### src/rtl/cpu_cycle_sequencer_pkg.sv
// Shared definitions for the LEGv8 multi-cycle sequencer: state encoding,
// the control unit's "instruction done" micro-state value and a width helper.
package cpu_cycle_sequencer_pkg;

    // Sequencer states; encodings are fixed so state dumps stay readable.
    typedef enum logic [1:0] {
        SEQ_FETCH = 2'd0,
        SEQ_EXEC  = 2'd1,
        SEQ_HALT  = 2'd2,
        SEQ_ERROR = 2'd3
    } seq_state_t;

    // exec_next value meaning the current instruction has finished.
    localparam logic [1:0] EXEC_DONE = 2'b00;

    // Bits needed to hold the values 0..n (at least one bit).
    function automatic int unsigned cnt_width(input int unsigned n);
        return (n < 2) ? 1 : $clog2(n + 1);
    endfunction

endpackage

### src/rtl/seq_watchdog.sv
// Wait-cycle counter for the sequencer. Counts cycles spent waiting on an
// acknowledge and flags when the count has reached TIMEOUT.
module seq_watchdog
    import cpu_cycle_sequencer_pkg::*;
#(
    parameter int unsigned TIMEOUT = 255
) (
    input  logic clock,
    input  logic reset,
    input  logic clear,
    input  logic incr,
    output logic expired
);

    localparam int unsigned W = cnt_width(TIMEOUT);
    localparam logic [W-1:0] LIMIT = W'(TIMEOUT);

    logic [W-1:0] count;

    // Wait counter: clear wins over increment, saturates at the limit.
    always_ff @(posedge clock) begin
        if (reset || clear) begin
            count <= '0;
        end else if (incr && (count != LIMIT)) begin
            count <= count + 1'b1;
        end
    end

    assign expired = (count == LIMIT);

endmodule

### src/rtl/cpu_cycle_sequencer.sv
// Cycle controller for the multi-cycle LEGv8 core. Fetches an instruction
// over the req/ack instruction port, then walks the control unit's
// micro-steps, stalling on data-memory handshakes and strobing cw_commit once
// per completed micro-step. Provides halt/resume at instruction boundaries,
// a retired-instruction counter and a sticky watchdog/step-limit error.
module cpu_cycle_sequencer
    import cpu_cycle_sequencer_pkg::*;
#(
    parameter int unsigned ADDR_W    = 64,
    parameter int unsigned INSTR_W   = 32,
    parameter int unsigned MAX_STEPS = 4,
    parameter int unsigned TIMEOUT   = 255
) (
    input  logic               clock,
    input  logic               reset,
    input  logic [ADDR_W-1:0]  pc,
    output logic               imem_req,
    output logic [ADDR_W-1:0]  imem_addr,
    input  logic               imem_ack,
    input  logic [INSTR_W-1:0] imem_rdata,
    output logic [INSTR_W-1:0] instruction,
    input  logic [1:0]         exec_next,
    input  logic               dmem_req,
    input  logic               dmem_ack,
    output logic               cw_commit,
    input  logic               halt_req,
    input  logic               resume,
    output logic               halted,
    output logic               error,
    output logic [31:0]        instr_count
);

    localparam int unsigned       STEP_W    = cnt_width(MAX_STEPS - 1);
    localparam logic [STEP_W-1:0] STEP_LAST = STEP_W'(MAX_STEPS - 1);

    seq_state_t         state_q;
    seq_state_t         state_d;
    logic [STEP_W-1:0]  step_q;
    logic [INSTR_W-1:0] instr_q;
    logic [31:0]        count_q;
    logic [ADDR_W-1:0]  addr_q;
    logic               hold_q;

    logic commit;
    logic load_instr;
    logic step_clr;
    logic step_inc;
    logic count_inc;
    logic wd_clear;
    logic wd_incr;
    logic wd_expired;
    logic run;

    // Outputs are forced quiet while reset is asserted so an aborted fetch
    // or stall never shows a request or a commit.
    assign run = ~reset;

    seq_watchdog #(
        .TIMEOUT(TIMEOUT)
    ) u_watchdog (
        .clock  (clock),
        .reset  (reset),
        .clear  (wd_clear),
        .incr   (wd_incr),
        .expired(wd_expired)
    );

    // Next-state and per-cycle control decode.
    always_comb begin
        state_d    = state_q;
        commit     = 1'b0;
        load_instr = 1'b0;
        step_clr   = 1'b0;
        step_inc   = 1'b0;
        count_inc  = 1'b0;
        wd_clear   = 1'b1;
        wd_incr    = 1'b0;

        case (state_q)
            SEQ_FETCH: begin
                // An ack in the expiry cycle still wins over the watchdog.
                if (imem_ack) begin
                    load_instr = 1'b1;
                    step_clr   = 1'b1;
                    state_d    = SEQ_EXEC;
                end else if (wd_expired) begin
                    state_d = SEQ_ERROR;
                end else begin
                    wd_clear = 1'b0;
                    wd_incr  = 1'b1;
                end
            end

            SEQ_EXEC: begin
                if (dmem_req && !dmem_ack) begin
                    if (wd_expired) begin
                        state_d = SEQ_ERROR;
                    end else begin
                        wd_clear = 1'b0;
                        wd_incr  = 1'b1;
                    end
                end else if (exec_next != EXEC_DONE) begin
                    // A further step beyond the last legal one is a runaway
                    // control sequence: suppress the commit and trap.
                    if (step_q == STEP_LAST) begin
                        state_d = SEQ_ERROR;
                    end else begin
                        commit   = 1'b1;
                        step_inc = 1'b1;
                    end
                end else begin
                    commit    = 1'b1;
                    count_inc = 1'b1;
                    state_d   = halt_req ? SEQ_HALT : SEQ_FETCH;
                end
            end

            SEQ_HALT: begin
                if (resume) begin
                    state_d = SEQ_FETCH;
                end
            end

            SEQ_ERROR: begin
                state_d = SEQ_ERROR;
            end

            default: begin
                state_d = SEQ_ERROR;
            end
        endcase
    end

    // State register.
    always_ff @(posedge clock) begin
        if (reset) begin
            state_q <= SEQ_FETCH;
        end else begin
            state_q <= state_d;
        end
    end

    // Fetch address capture: latch pc on the first FETCH cycle and hold it
    // for as long as the fetch keeps waiting.
    always_ff @(posedge clock) begin
        if (reset) begin
            hold_q <= 1'b0;
            addr_q <= '0;
        end else begin
            hold_q <= (state_q == SEQ_FETCH) && (state_d == SEQ_FETCH);
            if ((state_q == SEQ_FETCH) && !hold_q) begin
                addr_q <= pc;
            end
        end
    end

    // Instruction register, loaded on fetch acknowledge.
    always_ff @(posedge clock) begin
        if (reset) begin
            instr_q <= '0;
        end else if (load_instr) begin
            instr_q <= imem_rdata;
        end
    end

    // Micro-step counter within the current instruction.
    always_ff @(posedge clock) begin
        if (reset || step_clr) begin
            step_q <= '0;
        end else if (step_inc) begin
            step_q <= step_q + 1'b1;
        end
    end

    // Retired-instruction counter, wraps naturally.
    always_ff @(posedge clock) begin
        if (reset) begin
            count_q <= '0;
        end else if (count_inc) begin
            count_q <= count_q + 32'd1;
        end
    end

    assign imem_req    = run && (state_q == SEQ_FETCH);
    assign imem_addr   = imem_req ? (hold_q ? addr_q : pc) : '0;
    assign cw_commit   = run && commit;
    assign halted      = run && (state_q == SEQ_HALT);
    assign error       = run && (state_q == SEQ_ERROR);
    assign instruction = instr_q;
    assign instr_count = count_q;

endmodule

### config.mk
export PLATFORM = asap7
export DESIGN_NAME = cpu_cycle_sequencer
export DESIGN_NICKNAME = d
export VERILOG_FILES = /design/src/rtl/cpu_cycle_sequencer_pkg.sv /design/src/rtl/seq_watchdog.sv /design/src/rtl/cpu_cycle_sequencer.sv
export SDC_FILE = /design/constraint.sdc
export NUM_CORES = 1
export LEC_CHECK = 0
export BUFFER_PORTS_ARGS = -buffer_cell BUFx2_ASAP7_75t_R
export CORE_MARGIN = 1.2
export CORE_UTILIZATION = 55
export CORNER = BC
export CTS_CLUSTER_SIZE = 24
export DETAILED_ROUTE_END_ITERATION = 8
export GPL_TIMING_DRIVEN = 0
export HOLD_SLACK_MARGIN = 10.0
export PLACE_DENSITY = 0.84
export SKIP_CTS_REPAIR_TIMING = 1
export SYNTH_ARGS = -nofsm -noshare
export SYNTH_HDL_FRONTEND = slang
export SYNTH_SLANG_ARGS = --single-unit
### constraint.sdc
# times in ps, capacitances in fF
create_clock -name clock -period 530 [get_ports clock]
set_clock_uncertainty 10 [all_clocks]
set_input_delay 53 -clock clock [delete_from_list [all_inputs] [get_ports clock]]
set_output_delay 53 -clock clock [all_outputs]
set_load 10 [all_outputs]
Word-level counts from Yosys, hierarchy flattened
Cells that the tools add are included.
{"block": "word_totals", "reg_bits": 141, "in_bits": 105, "output_inout_bits": 132, "elab_cells": 62}
{"block": "op_classes", "addsub": 3, "n_eq_ne": 6, "muxes": 30, "n_bitwise": 1, "reduce_logical": 15}
{"op": "$mux 64", "n": 2}
{"op": "$add 32x1->32 const B", "n": 1}
{"op": "$mux 1", "n": 18}
{"op": "$mux 2", "n": 7}
{"op": "$add 8x1->8 const B", "n": 1}
{"op": "$eq 8x8->1 const B", "n": 1}
{"op": "$logic_and 1x1->1", "n": 8}
{"op": "$ne 8x8->1 const B", "n": 1}
{"op": "$pmux 2 s4", "n": 1}
{"op": "$eq 2x2->1 const B", "n": 3}
{"op": "$logic_not 2->1", "n": 2}
{"op": "$pmux 1 s2", "n": 2}
{"op": "$add 2x1->2 const B", "n": 1}
{"op": "$eq 2x1->1 const B", "n": 1}
{"op": "$logic_not 1->1", "n": 2}
{"op": "$logic_or 1x1->1", "n": 2}
{"op": "$reduce_bool 2->1", "n": 1}
{"op": "$not 1->1", "n": 1}

Logic depth before layout (Yosys ltp)
{"block": "depth", "word_depth": 7, "ltp_mapped": 8, "mapped_depth_nobuf": 5}

Cells and area by module
A second synthesis with hierarchy kept.
{"block": "unflattened", "hier_cells": 808, "hier_area_um2": 103.095}
{"module": "cpu_cycle_sequencer", "n_inst": 1, "cells_per_inst": 764, "area_each_um2": 96.899, "seq_area_each_um2": 38.783}
{"module": "seq_watchdog", "n_inst": 1, "cells_per_inst": 44, "area_each_um2": 6.196, "seq_area_each_um2": 2.333}

Least setup slack after synthesis
OpenSTA, ideal clock, no wires.
{"block": "synth_path", "path_type": "in2out", "start": "input port reset", "end": "output port imem_addr[15]", "t_arrival_ps": 182.9, "required_time_ps": 467.0, "slack_ps": 284.1, "stages": 6, "path_buffers": 3, "cell_sequence": "BUFx2 > INVx1 > AND2x2 > BUFx2 > BUFx2 > OA211x2"}
{"block": "synth_between", "elab_chain_cells": 3}
{"element": "from (decl)", "line_no": "cpu_cycle_sequencer.sv:15", "text": "input logic reset,"}
{"element": "$not 1->1", "line_no": "cpu_cycle_sequencer.sv:56", "text": "assign run = ~reset;"}
{"element": "$logic_and 1x1->1", "line_no": "cpu_cycle_sequencer.sv:184", "text": "assign imem_req = run && (state_q == SEQ_FETCH);"}
{"element": "$mux 64", "line_no": "cpu_cycle_sequencer.sv:185", "text": "assign imem_addr = imem_req ? (hold_q ? addr_q : pc) : '0;"}
{"element": "to (decl)", "line_no": "cpu_cycle_sequencer.sv:18", "text": "output logic [ADDR_W-1:0] imem_addr,"}
Every way passes these cells.

Worst setup path in the final report
{"block": "layout_path", "start": "register state_q[1]", "end": "output port imem_addr[54]"}
{"block": "layout_between", "elab_chain_cells": 3}
{"element": "from (decl)", "line_no": "cpu_cycle_sequencer.sv:36", "text": "seq_state_t state_q;"}
{"element": "from (signal assigned)", "line_no": "cpu_cycle_sequencer.sv:139", "text": "state_q <= state_d;"}
{"element": "$logic_not 2->1", "line_no": "cpu_cycle_sequencer.sv:184"}
{"element": "$logic_and 1x1->1", "line_no": "cpu_cycle_sequencer.sv:184"}
{"element": "$mux 64", "line_no": "cpu_cycle_sequencer.sv:185"}
Every way passes these cells.

==> summary.txt <==
Outcome
  • Outcome: complete, no violations

Pwr
  • Pwr Density: 9520 nW/um^2
  • Max rail drop VDD: 3.07 mV
  • P_leak: 89.4 nW

Global route
  • GR Util M2: 0.264
  • Largest net degree at the start of global routing: 17
  • Global-route M4 utilization: 0.0398
  • M3 GRT Util: 0.218
  • First-pass GRT wire length: 3.88 mm
  • Vias in the first global route: 7599
  • Total grt overflow: 0
  • Most used routing layer: M2
  • GRT Resource Usage Total: 0.115

Clock network
  • Clock Tree Buf Depth: 2
  • Reg clk slew, reported paths: 12 ps
  • CTS tree: built
  • Clk sinks: 141
  • H-tree depth: 4
  • Num CTS Buffers: 17
  • Worst skew pair latency: 62 ps
  • CTS root buf: BUFx4

Timing
  • RSZ-0062 raised after global routing: false
  • Slew HR: 0.849
  • Fin crit share: 0.615
  • Min cycle time layout: 326 ps
  • Setup total negative slack: 0 ps
  • Final Hold Vio Count: 0
  • Max-slew violations: 0
  • F_max: 3070 MHz
  • Final setup vio count: 0
  • Worst-margin pin slew: 48.3 ps

Logic synthesis
  • Area contributors post-synth: DFFHQNx1, OA211x2, NAND2x1
  • Syn nets: 901
  • Share of the synthesized area in the top cell type: 0.400
  • Adder-cell share of the synthesized area: 0
  • Post-synthesis compound-gate area fraction: 0.258
  • FF+latch count, synth: 141
  • XOR/XNOR Fraction of Synth Area: 0.0140
  • Gate Count Post-Synth: 796
  • Post-synthesis sequential area ratio: 0.400
  • Largest family of logic cells by synthesized area: compound AO/OA/AOI/OAI gates
  • Post-Syn Area: 103 sq um
  • Post-synth top area cell: DFFHQNx1
  • Average instance area after synthesis: 0.129 sq um
  • Synth unique cells: 29
  • Simple-gate portion of the synthesized area: 0.246
  • Ys Warns: 1

Die
  • I/O Pins: 237
  • Die area: 258 sq um
  • Rows: 50
  • Initial Utilization: 0.560
  • Die width: 16.1 um
  • Die height: 16.1 um
  • Core area: 184 sq um

Detailed routing
  • DR DRC count: 0
  • DRT Pass-1 Iters: 6
  • 1st-iter DRT viols: 215
  • Vias per inst: 7.11
  • WL final: 2.63 mm
  • WL/cell: 2.08 um
  • Post-DRT Antenna Nets: 0
  • Detailed-route via count: 8979

Worst setup path
  • CP Class: register to primary output
  • Max FO, Critical Path: 10
  • Arrival time at the worst endpoint: 263 ps
  • CP startpoint kind: register
  • Critical path capture point type: primary output
  • Required time of the worst setup path: 467 ps

Final layout
  • Synth-to-Final Area Change: 33.0%
  • Nets: 1255
  • Commonest cells after routing, fill and taps aside: BUFx2, OA211x2, DFFHQNx1, NAND2x1, INVx1
  • Commonest non-fill, non-tap cell in the layout: BUFx2
  • Share of cells above drive strength 1: 0.589
  • Final core occ: 0.745
  • Ant diodes: 0

Flow run
  • Max cap viols: 0

Place
  • Final GP Congestion: 0.583
  • HPWL Detailed: 1.93 mm
  • Buffers on Ports: 235

Min path
  • Min-delay worst type: input pin to register
==> logic make-up after synthesis <==
group	after synthesis
AO/OA/AOI/OAI	221
XOR/XNOR	9
buffers and inverters	145
flip-flops	141
AND/OR/NAND/NOR	280
==> worst paths after layout <==
path                                     from                           end  slack, ps  cells after the start
setup reg to reg  instr_count[5]$_SDFFE_PP0P_  instr_count[30]$_SDFFE_PP0P_        292                      5
setup / recovery        state_q[1]$_SDFF_PP0_                 imem_addr[54]        204                      6
hold / removal                  imem_rdata[6]   instruction[6]$_SDFFE_PP0P_         13                      3
hold reg to reg        step_q[1]$_SDFFE_PP0P_        step_q[1]$_SDFFE_PP0P_         31                      1
==> per-layer routing <==
| layer | share of wire | wire length [um] | vias up |
|---|---|---|---|
| M1 | - | - | 3489 |
| M5 | 0.046 | 121 | 0 |
| M4 | 0.12 | 308 | 143 |
| M2 | 0.37 | 968 | 4666 |
| M6 | 0 | 0 | 0 |
| M7 | 0 | 0 | - |
| M3 | 0.47 | 1230 | 681 |
==> cell usage after synthesis <==
master	instances
OAI21x1	13
NOR3x1	2
AO32x1	1
BUFx2	63
XNOR2x2	6
AND4x1	6
AND3x2	1
DFFHQNx1	141
OR4x1	12
AO211x2	1
AND3x1	18
BUFx3	2
AND2x2	13
BUFx6f	2
OR3x1	31
AO31x2	6
AND5x1	3
XOR2x2	3
NAND2x1	133
AOI21x1	14
OA31x2	3
OR5x1	10
OR2x2	41
OR4x2	1
OA211x2	165
AO21x1	7
INVx1	78
OA21x2	11
NOR2x1	9
==> critical path: stages (launching register included) <==
cell and delay [ps]:
DFFHQNx1 51, AND2x2 27, AND2x2 18, BUFx2 22, BUFx2 25, OA211x2 29, BUFx2 25
==> flip-flops by register name, indices dropped and copies added, names as in the netlist <==
name	cells
addr_q	64
hold_q	1
instr_count	32
instruction	32
state_q	2
step_q	2
u_watchdog.count	8
==> area by class of cell <==
cell class / count / area [sq um]
multi-input combinational: 510 / 53.3
sequential: 141 / 41.1
timing repair buffer: 335 / 24.4
clock buffer: 29 / 6.34
buffer: 67 / 5.06
inverter: 78 / 3.41
tap: 100 / 2.92
fill: 880 / 46.9
clock inverter: 3 / 0.248
==> metrics by stage <==
step / hold WS (ps) / instances / setup WS, ps / area, sq um / total power [mW]
5_1_grt: 11.0 / 1263 / 197 / 137 / 1.33
3_5_place_dp: 29.0 / 1131 / 253 / 123 / 0.790
4_1_cts: -5.25 / 1163 / 206 / 130 / 1.29
2_1_floorplan: 27.3 / 796 / 284 / 103 / 0.722
3_3_place_gp: 28.8 / 1131 / 252 / 123 / 0.788
6_report: 13.3 / 1263 / 204 / 137 / 1.30
==> report_power, final <==
part | switching, mW | internal (mW)
registers | 0.0229 | 0.447
clock network | 0.165 | 0.341
logic | 0.192 | 0.135
total | 0.380 | 0.923
(Power assumes the default switching activity.)
